File: src/rtl/block_plotter.sv
`timescale 1ns/1ps
`default_nettype none
// ============================================================================
// Module   : block_plotter
// Purpose  : Scans a BLOCK_W x BLOCK_H rectangle of pixels row-major from a
//            latched top-left origin and presents one pixel per cycle to a
//            VGA adapter, in either the request colour or the erase colour.
// Ports    : clk                 - sole clock, rising edge
//            resetn              - synchronous, active-high reset
//            count_x_enable      - plot request, held for whole plot/erase
//            colour_erase_enable - 1 = erase colour, 0 = colour_in
//            x_in / y_in         - block origin (top-left)
//            colour_in           - block draw colour
//            x_out / y_out       - current pixel coordinate (registered)
//            colour_out          - current pixel colour (registered)
//            plot_valid          - high on cycles presenting a new pixel
//            done_plot           - block complete; held until request drops
// Revision : 1.0 - initial release
// ============================================================================
module block_plotter #(
    parameter int         BLOCK_W      = 20,
    parameter int         BLOCK_H      = 4,
    parameter logic [2:0] ERASE_COLOUR = 3'b000
) (
    input  logic       clk,
    input  logic       resetn,
    input  logic       count_x_enable,
    input  logic       colour_erase_enable,
    input  logic [7:0] x_in,
    input  logic [6:0] y_in,
    input  logic [2:0] colour_in,
    output logic [7:0] x_out,
    output logic [6:0] y_out,
    output logic [2:0] colour_out,
    output logic       plot_valid,
    output logic       done_plot
);

    localparam logic [1:0] c_IDLE = 2'd0;
    localparam logic [1:0] c_DRAW = 2'd1;
    localparam logic [1:0] c_DONE = 2'd2;

    localparam logic [7:0] c_LAST_X = 8'(BLOCK_W - 1);
    localparam logic [6:0] c_LAST_Y = 7'(BLOCK_H - 1);

    logic [1:0] r_state;
    logic [1:0] w_state_nxt;

    logic [7:0] r_x_base;
    logic [6:0] r_y_base;
    logic [2:0] r_colour;
    logic [7:0] r_cx;
    logic [6:0] r_cy;

    logic [7:0] r_x_out;
    logic [6:0] r_y_out;
    logic [2:0] r_colour_out;
    logic       r_plot_valid;
    logic       r_done_plot;

    logic [7:0] w_x_nxt;
    logic [6:0] w_y_nxt;
    logic [2:0] w_colour_nxt;
    logic       w_plot_valid_nxt;
    logic       w_done_plot_nxt;

    logic       w_last_pixel;

    assign w_last_pixel = (r_cx == c_LAST_X) && (r_cy == c_LAST_Y);

    // State register
    always_ff @(posedge clk) begin
        if (resetn) begin
            r_state <= c_IDLE;
        end else begin
            r_state <= w_state_nxt;
        end
    end

    // Next-state logic; dropping the request always returns to IDLE
    always_comb begin
        w_state_nxt = r_state;
        case (r_state)
            c_IDLE: begin
                if (count_x_enable) w_state_nxt = c_DRAW;
            end
            c_DRAW: begin
                if (!count_x_enable)   w_state_nxt = c_IDLE;
                else if (w_last_pixel) w_state_nxt = c_DONE;
            end
            c_DONE: begin
                if (!count_x_enable) w_state_nxt = c_IDLE;
            end
            default: w_state_nxt = c_IDLE;
        endcase
    end

    // Output logic: next values of the registered outputs. Coordinates hold
    // outside DRAW so the adapter keeps seeing the last pixel.
    always_comb begin
        w_x_nxt          = r_x_out;
        w_y_nxt          = r_y_out;
        w_colour_nxt     = r_colour_out;
        w_plot_valid_nxt = 1'b0;
        w_done_plot_nxt  = 1'b0;
        case (r_state)
            c_DRAW: begin
                if (count_x_enable) begin
                    // 8/7-bit sums wrap naturally at the screen edge
                    w_x_nxt          = r_x_base + r_cx;
                    w_y_nxt          = r_y_base + r_cy;
                    w_colour_nxt     = r_colour;
                    w_plot_valid_nxt = 1'b1;
                end
            end
            c_DONE: begin
                w_done_plot_nxt = count_x_enable;
            end
            default: ;
        endcase
    end

    // Datapath: origin/colour latch, row-major scan counters, output registers
    always_ff @(posedge clk) begin
        if (resetn) begin
            r_x_base     <= 8'd0;
            r_y_base     <= 7'd0;
            r_colour     <= 3'd0;
            r_cx         <= 8'd0;
            r_cy         <= 7'd0;
            r_x_out      <= 8'd0;
            r_y_out      <= 7'd0;
            r_colour_out <= 3'd0;
            r_plot_valid <= 1'b0;
            r_done_plot  <= 1'b0;
        end else begin
            r_x_out      <= w_x_nxt;
            r_y_out      <= w_y_nxt;
            r_colour_out <= w_colour_nxt;
            r_plot_valid <= w_plot_valid_nxt;
            r_done_plot  <= w_done_plot_nxt;
            case (r_state)
                c_IDLE: begin
                    if (count_x_enable) begin
                        r_x_base <= x_in;
                        r_y_base <= y_in;
                        r_colour <= colour_erase_enable ? ERASE_COLOUR : colour_in;
                        r_cx     <= 8'd0;
                        r_cy     <= 7'd0;
                    end
                end
                c_DRAW: begin
                    if (count_x_enable) begin
                        if (r_cx == c_LAST_X) begin
                            r_cx <= 8'd0;
                            r_cy <= r_cy + 7'd1;
                        end else begin
                            r_cx <= r_cx + 8'd1;
                        end
                    end
                end
                default: ;
            endcase
        end
    end

    assign x_out      = r_x_out;
    assign y_out      = r_y_out;
    assign colour_out = r_colour_out;
    assign plot_valid = r_plot_valid;
    assign done_plot  = r_done_plot;

endmodule
`default_nettype wire

File: config.mk
export PLATFORM = ihp-sg13g2
export DESIGN_NAME = block_plotter
export DESIGN_NICKNAME = d
export VERILOG_FILES = /design/src/rtl/block_plotter.sv
export SDC_FILE = /design/constraint.sdc
export NUM_CORES = 1
export LEC_CHECK = 0
export BUFFER_PORTS_ARGS = -buffer_cell sg13g2_buf_2
export CORE_ASPECT_RATIO = 0.9
export CORE_MARGIN = 20
export CORE_UTILIZATION = 30
export CTS_BUF_LIST = sg13g2_buf_4 sg13g2_buf_8 sg13g2_buf_16
export DETAILED_ROUTE_END_ITERATION = 10
export MAX_ROUTING_LAYER = Metal4
export SETUP_SLACK_MARGIN = 0.3
export SYNTH_ARGS = -nofsm -noshare
export SYNTH_HDL_FRONTEND = slang
export SYNTH_SLANG_ARGS = --single-unit
File: constraint.sdc
create_clock -name clk -period 1.55 [get_ports clk]
set_clock_uncertainty 0.2 [all_clocks]
set_input_delay 0.2325 -clock clk [delete_from_list [all_inputs] [get_ports clk]]
set_output_delay 0.2325 -clock clk [all_outputs]
set_load 0.01 [all_outputs]
* Word level (Yosys, flattened, before mapping) *
Cells that the tools add are included.

cells by class
  shift-type cells = 0
  multiplexer cells = 15
  divide/modulo/power cells = 0
  magnitude comparators = 0
  eq/ne operators = 9
  $add $sub $neg = 4
  bitwise gates (word level) = 2
  reductions and logical operators = 10
  multiply operators = 0

operator list
  kind                                                                    count
  8-bit two-way mux                                                       3
  7-bit two-way mux                                                       3
  8-bit one-hot mux with 2 select lines                                   1
  7-bit one-hot mux with 2 select lines                                   1
  8-bit by 1-bit adder with 8-bit output (second input constant)          1
  8-bit adder                                                             1
  8-bit by 5-bit equality test with 1-bit output (second input constant)  1
  2-bit two-way mux                                                       4
  2-bit inequality test (second input constant)                           4
  7-bit by 1-bit adder with 7-bit output (second input constant)          1
  7-bit adder                                                             1
  7-bit by 2-bit equality test with 1-bit output (second input constant)  1
  2-bit one-hot mux with 3 select lines                                   1
  3-bit AND reduction                                                     2
  2-bit AND reduction                                                     2
  4-bit AND reduction                                                     1
  2-bit OR reduction                                                      2
  3-bit two-way mux                                                       1
  3-bit inequality test (second input constant)                           1
  2-bit by 1-bit equality test with 1-bit output (second input constant)  1
  2-bit equality test (second input constant)                             1
  2-bit logical NOT                                                       1
  1-bit inverter                                                          2
  2-bit nonzero test                                                      1
  other kinds (2)                                                         2

storage, ports and cells
  memories kept = 0
  bits in latches = 0
  output and inout bits = 20
  logic and storage cells = 51
  input port bits = 22
  flip-flop bits (word level) = 55
  RAM bits = 0
  memory bits (read-only) = 0

* Logic depth before layout (Yosys ltp) *
Gate-level depths: netlist of the first run.

  depth in word-level cells = 5
  depth in mapped cells = 7
  mapped depth without buffers = 6

* Least setup slack after synthesis of the first run *
OpenSTA, ideal clock, no wires.

  path type = reg2reg
  from = reg r_cx[4]
  to = reg r_cy[4]
  period minus slack after synthesis = 1.389 ns
  arrival time = 1.068 ns
  library setup time = 0.120 ns
  cell stages (with the launch flop) = 8
  buffers on the path = 1
  setup slack = 0.161 ns
  required time = 1.230 ns
  cell sequence = dfrbpq_1 > buf_16 > nor2b_1 > nand4_1 > a21oi_2 > nand4_1 > xor2_1 > nor2_2

on the way
  longest elaborated chain between the ends = 3

ends and longest elaborated chain
  what                                            line  text
  start: declaration                              52    logic [7:0] r_cx;
  start signal: assignment                        158   r_cx <= r_cx + 8'd1;
  8-bit by 5-bit equality test with 1-bit output  154   if (r_cx == c_LAST_X) begin
  2-bit inequality test (no line)                 n/a
  4-bit AND reduction (no line)                   n/a
  end signal: assignment                          156   r_cy <= r_cy + 7'd1;
  end: declaration                                53    logic [6:0] r_cy;

Every way passes these cells.
A chain may end at the register's enable or synchronous reset.

* Final worst setup path of the first run *
  from = reg r_cx[6]
  to = reg r_cy[4]

Same word-level chain as after synthesis.

==> impl_metrics.csv, run 1 <==
group,metric,value,unit
synthesis,synth_compound_area_frac,0.120,
setup_path,crit_required,1410,ps
placed_design,place_hpwl,8.24,mm
timing,final-setup-viol-count,0,
timing,fin_ws,232,ps
final_layout,layout_commonest_cell,"nand2_1",
setup_path,cpLargestDelayFamily,"simple AND/OR/NAND/NOR gates",
grt,grt_util_metal3,0.0842,
grt,grt_overflow_total,0,
grt,grt_busiest_layer,"Metal2",
synthesis,yosys.area_share.simple,0.251,
synthesis,synth-seq-area-share,0.489,
run_status,outcome,"complete, no violations",
drt,ant_nets,0,
power,finalPower,3.00,mW
synthesis,syn_area,5510,sq um
floorplan,taps,0,
timing,worstMarginPinSlew,207,ps
grt,antenna_found_initial,0,
final_layout,antennaDiodeCount,0,
final_layout,layout.nets,523,
floorplan,start_util,0.310,
final_layout,fillCellCount,1144,
placed_design,pre_cts_slack,63.7,ps
clock_network,cts_tree,"built",
placed_design,placed_area,6280,sq um
floorplan,chipHeight,169,microns
grt,gr-usage-metal4,0.00103,
power,leakage,699,nW
placed_design,io_buffers,41,
drt,drt_pass1_iterations,4,
setup_path,path_cells,"nor4_2 > nand4_1 > buf_4 > a21oi_2 > nand4_1 > xor2_1 > nor2_2",
floorplan,fp.dieW,183,microns
final_layout,area_growth_syn_to_layout,27.5,%
clock_network,clock-root-buffer,"buf_8",
final_layout,layout.cells.non_filler,506,
timing,rsz0062_at_grt,"true",
setup_path,worstPathArrival,1180,ps
setup_path,cp_max_fo,4,
floorplan,io_pins,42,
grt,grt_start_max_net_pins,9,
grt,grt_pass1_wl,17.5,mm
synthesis,syn_area_per_cell,15.8,sq um
clock_network,clkLatencyLatePin,180,ps
clock_network,ctsHoldBuffers,0,
worst_hold_path,hold_class,"input pin to flop",
timing,hold_viol,0,
timing,finalCritPeriodShare,0.850,
drt,drt-initial-drc-count,122,
floorplan,core,17800,sq um
setup_path,cpMostUsedCell,"nand4_1",
grt,use_metal2,0.119,
placed_design,place_congestion,0.641,
power,peakVddDrop,3.69,mV
grt,track_usage,0.0695,
drt,drc,0,
clock_network,numCtsBuffers,9,
setup_path,cp-start-kind,"flop",
job,drv_cap,0,
synthesis,synth-main-ff-cell,"dfrbpq_1",
clock_network,clk_pin_slew_worst_paths,40,ps
floorplan,rows,33,
synthesis,postSynthCellCount,348,
clock_network,ctsHtreeMaxLevel,3,
placed_design,dpl.cell_count,453,
final_layout,drive_gt1_frac,0.241,
timing,slew_headroom,0.917,
timing,setup_tns,0,ps
setup_path,slowest_delay,190,ps
synthesis,ys_ff_latch,55,
drt,vias,2796,
drt,routed_wl,11.5,mm
final_layout,fin_area,7030,sq um
setup_path,crit_path_top_delay_cell,"dfrbpq_2",
synthesis,yosys.area_share.xor_xnor,0.0790,
timing,slew_violations,0,
floorplan,die-area,30800,sq um
final_layout,layout_common_cells,"nand2_1, buf_2, tiehi",
clock_network,clock-sinks,55,
drt,viasPerCell,5.53,
synthesis,synth.distinct_cells,34,
clock_network,clk_path_buf_depth,2,
setup_path,worstSetupPathType,"flop to flop",
power,powerDensity,426,nW/um^2
grt,first_global_vias,2841,
timing,clock.fmax,759,MHz
setup_path,worstSetupEndpointType,"flop",
synthesis,synth_warnings,1,
timing,fin_crit,1320,ps
synthesis,synth_comb_area_leader,"simple AND/OR/NAND/NOR gates",
synthesis,synth_mux_area_frac,0.0102,
setup_path,cp.buffers_inverters,1,
timing,drv_fanout,0,
final_layout,final_util,0.395,
drt,wire_per_inst,22.7,microns
timing,fin_hold_ws,20.6,ps
## sequential cells by signal, summed over array words and instances, names as in the netlist
register / count
colour_out: 3
done_plot: 1
plot_valid: 1
r_colour: 3
r_cx: 8
r_cy: 7
r_state: 2
r_x_base: 8
r_y_base: 7
x_out: 8
y_out: 7
## cell usage after synthesis, types with 7 or more instances
master    instances  area (sq um)
a21oi_1          41           372
xor2_1           16           232
dfrbpq_1         55          2690
o21ai_1          15           136
nor3_1           13           118
nand3_1          10          90.7
xnor2_1          14           203
nand4_1           8          87.1
nand2_1          67           486
a22oi_1           7          75.9
nor2_1           37           269
buf_1            13          94.3
## power breakdown
part	internal (mW)	switching (mW)	total [mW]
logic	0.0807	0.112	0.193
clock network	0.442	0.369	0.812
registers	1.97	0.0240	1.99
total	2.49	0.506	3.00
## repair_timing
action,4_1_cts,5_1_grt
endpoints found under the setup margin,49,44
hold endpoints to repair,0,0
pin swaps,16,19
setup buffers,24,13
gates resized for setup,31,28
## kinds of logic after synthesis
logic type | Yosys count
XOR/XNOR | 30
AND/OR/NAND/NOR | 166
multiplexers | 3
other | 1
buffers and inverters | 24
AO/OA/AOI/OAI | 69
flip-flops | 55
## path summary, 6_finish.rpt
path	endpoint	depth (start not counted)	startpoint	slack (ps)
worst min-delay path	r_y_base[1]$_SDFFE_PP0P_	3	y_in[1]	20
worst max register to register	r_cy[4]$_SDFFE_PP0P_	7	r_cx[6]$_SDFFE_PP0P_	230
worst max-delay path	r_cy[4]$_SDFFE_PP0P_	7	r_cx[6]$_SDFFE_PP0P_	230
worst min register to register	y_out[5]$_SDFFE_PP0P_	2	y_out[5]$_SDFFE_PP0P_	100
## worst register-to-register path, stage delays in order (launching register included)
cell	delay, ps
dfrbpq_2	190
nor4_2	130
nand4_1	130
buf_4	120
a21oi_2	120
nand4_1	130
xor2_1	130
nor2_2	60
## layer usage
metal / routed length, microns / vias up
Metal1: - / 1475
Metal2: 5840 / 1233
Metal3: 5150 / 88
Metal4: 501 / 0
Metal5: 0 / -
## area by class of cell
cell class                 count  area (sq um)  share of cell area
sequential                    55          2720               0.387
multi-input combinational    268          2650               0.378
clock inverter                 7          38.1             0.00542
tie                           55           399              0.0568
clock buffer                   9           212              0.0302
timing repair buffer         107           971               0.138
inverter                       5          30.8             0.00439
No activity file was read; power rests on OpenSTA's default activity.
==> run 2: changes to the inputs <==
--- a/config.mk
+++ b/config.mk
@@ -5,6 +5,7 @@
 export SDC_FILE = /design/constraint.sdc
 export NUM_CORES = 1
 export LEC_CHECK = 0
+export ABC_AREA = 1
 export BUFFER_PORTS_ARGS = -buffer_cell sg13g2_buf_2
 export CORE_ASPECT_RATIO = 0.9
 export CORE_MARGIN = 20
==> impl_metrics.csv, run 2 <==
group,metric,value,unit
synthesis,synth.area.top_cells,"dfrbpq_1, o21ai_1, a21oi_1",
drt,vias,2369,
setup_path,regToRegSetupSlack,140,ps
timing,slew_headroom,0.935,
final_layout,fillCellCount,1009,
timing,rsz0062_at_grt,"true",
drt,drt_pass1_iterations,4,
setup_path,cp_max_fo,4,
clock_network,clock-sinks,55,
timing,slew_violations,0,
drt,ant_nets,0,
drt,routed_wl,9.49,mm
timing,setup_tns,0,ps
synthesis,yosys.area.top_type_share,0.543,
setup_path,worstSetupEndpointType,"flop",
floorplan,taps,0,
placed_design,pre_cts_slack,91.3,ps
placed_design,io_buffers,41,
final_layout,antennaDiodeCount,0,
final_layout,register_area,2710,sq um
synthesis,yosysMostFrequentCell,"dfrbpq_1",
final_layout,layout.nets,515,
synthesis,syn_area_per_cell,16.3,sq um
drt,drc,0,
final_layout,layout_common_cells,"tiehi, buf_2, buf_1",
final_layout,multi_input_area,2040,sq um
drt,drt-initial-drc-count,83,
setup_path,cp-start-kind,"flop",
floorplan,die-area,28400,sq um
timing,drv_fanout,0,
grt,first_global_vias,2561,
timing,finalCritPeriodShare,0.908,
worst_hold_path,hold_class,"input pin to flop",
setup_path,worstPathArrival,1340,ps
final_layout,area_growth_syn_to_layout,38.1,%
placed_design,dpl.cell_count,412,
synthesis,syn_area,4960,sq um
floorplan,core,15900,sq um
worst_hold_path,min-delay-start,"count_x_enable",
timing,hold_viol,0,
placed_design,place_congestion,0.588,
grt,grt_pass1_wl,15.0,mm
timing,clock.fmax,710,MHz
timing,fin_crit,1410,ps
worst_hold_path,hold_depth,5,
setup_path,r2r-end,"r_cy[6]$_SDFFE_PP0P_",
clock_network,clock-root-buffer,"buf_4",
setup_path,crit_required,1480,ps
setup_path,rr_worst_depth,13,
power,peakVddDrop,4.67,mV
drt,viasPerCell,4.78,
final_layout,drive_gt1_frac,0.270,
final_layout,layout.cells.non_filler,496,
worst_hold_path,hold_path_end,"r_state[0]$_SDFFE_PP0P_",
synthesis,yosysTopAreaCell,"dfrbpq_1",
setup_path,reg2reg_from,"r_cx[0]$_SDFFE_PP0P_",
clock_network,cts_tree,"built",
floorplan,fp.dieW,176,microns
synthesis,synth.distinct_cells,23,
grt,track_usage,0.0641,
setup_path,worstSetupPathType,"flop to flop",
timing,worstMarginPinSlew,164,ps
synthesis,synth-seq-area-share,0.543,
timing,final-setup-viol-count,0,
clock_network,ctsHtreeMaxLevel,3,
timing,fin_ws,142,ps
synthesis,ys_ff_latch,55,
floorplan,start_util,0.313,
synthesis,synth-main-ff-cell,"dfrbpq_1",
floorplan,rows,31,
grt,antenna_found_initial,0,
run_status,outcome,"complete, no violations",
clock_network,clk_pin_slew_worst_paths,50,ps
floorplan,io_pins,42,
grt,grt_overflow_total,0,
clock_network,clkLatencyLatePin,240,ps
job,drv_cap,0,
placed_design,place_hpwl,6.89,mm
drt,wire_per_inst,19.1,microns
synthesis,synth_commonest_cells,"dfrbpq_1, o21ai_1, a21oi_1, inv_1, nand2_1",
synthesis,synth_warnings,1,
floorplan,chipHeight,162,microns
synthesis,postSynthCellCount,305,
clock_network,numCtsBuffers,9,
clock_network,clk_path_buf_depth,2,
power,powerDensity,408,nW/um^2
grt,grt_start_max_net_pins,9,
power,leakage,590,nW
run 2: cell families after synthesis:
| logic type | share of synthesized area |
|---|---|
| other | 0.00146 |
| XOR/XNOR | 0.0761 |
| flip-flops | 0.543 |
| AND/OR/NAND/NOR | 0.177 |
| AO/OA/AOI/OAI | 0.142 |
| buffers and inverters | 0.0600 |
run 2: worst max-delay path: stages, from the launching register on:
cell	delay (ps)
dfrbpq_2	220
buf_8	80
nand2_2	40
nor3_1	90
and2_2	140
inv_2	30
a21oi_2	70
nand2_2	60
nor2b_2	70
nand2_2	50
inv_2	40
nand2_2	50
xor2_1	110
nor2_2	40
run 2: where the power goes:
part	internal, mW	total (mW)	switching, mW
clock network	0.224	0.539	0.314
logic	0.121	0.244	0.123
registers	1.98	2.01	0.0266
total	2.33	2.79	0.464
run 2: worst max path at each step:
stage                                     from                     to  slack [ps]
final                     r_cx[0]$_SDFFE_PP0P_   r_cy[6]$_SDFFE_PP0P_         140
after global routing      r_cx[0]$_SDFFE_PP0P_   r_cy[6]$_SDFFE_PP0P_          80
after global placement          count_x_enable   r_cx[7]$_SDFFE_PP0P_         150
after CTS                 r_cx[0]$_SDFFE_PP0P_  x_out[7]$_SDFFE_PP0P_         190
after detailed placement        count_x_enable   r_cx[7]$_SDFFE_PP0P_          90
after floorplan           r_cx[5]$_SDFFE_PP0P_   r_cy[6]$_SDFFE_PP0P_         250
run 2: layout make-up:
class                           count  share of cell area
Multi-Input combinational cell    200               0.297
Tie cell                           55              0.0583
Timing Repair Buffer              134               0.191
Clock inverter                      5             0.00397
Inverter                           38              0.0336
Sequential cell                    55               0.396
Clock buffer                        9              0.0191
run 2: what timing repair did:
item                                   CTS  global route
endpoints found under the hold margin   24             0
pin swaps                                8            11
resized for setup                        7            30
hold buffers                            21             0
cloned                                   0             0
setup buffers                           38            11
setup endpoints to repair               18            42
run 2: routing by layer:
layer | vias up | GRT usage | wire, microns
Metal1 | 1357 | - | -
Metal2 | 987 | 0.118 | 5650
Metal3 | 25 | 0.0720 | 3770
Metal4 | 0 | 0 | 79
Metal5 | - | - | 0
run 2: metrics by stage:
stage               power (mW)   util  instance area (sq um)  hold WS, ps
floorplan                 2.14      -                   5370         67.0
global placement          2.22  0.369                   5850         85.1
detailed placement        2.22  0.369                   5850         94.2
CTS                       2.81  0.419                   6650         30.9
global route              2.90  0.432                   6850         21.5
finish                    2.79  0.432                   6850         44.2
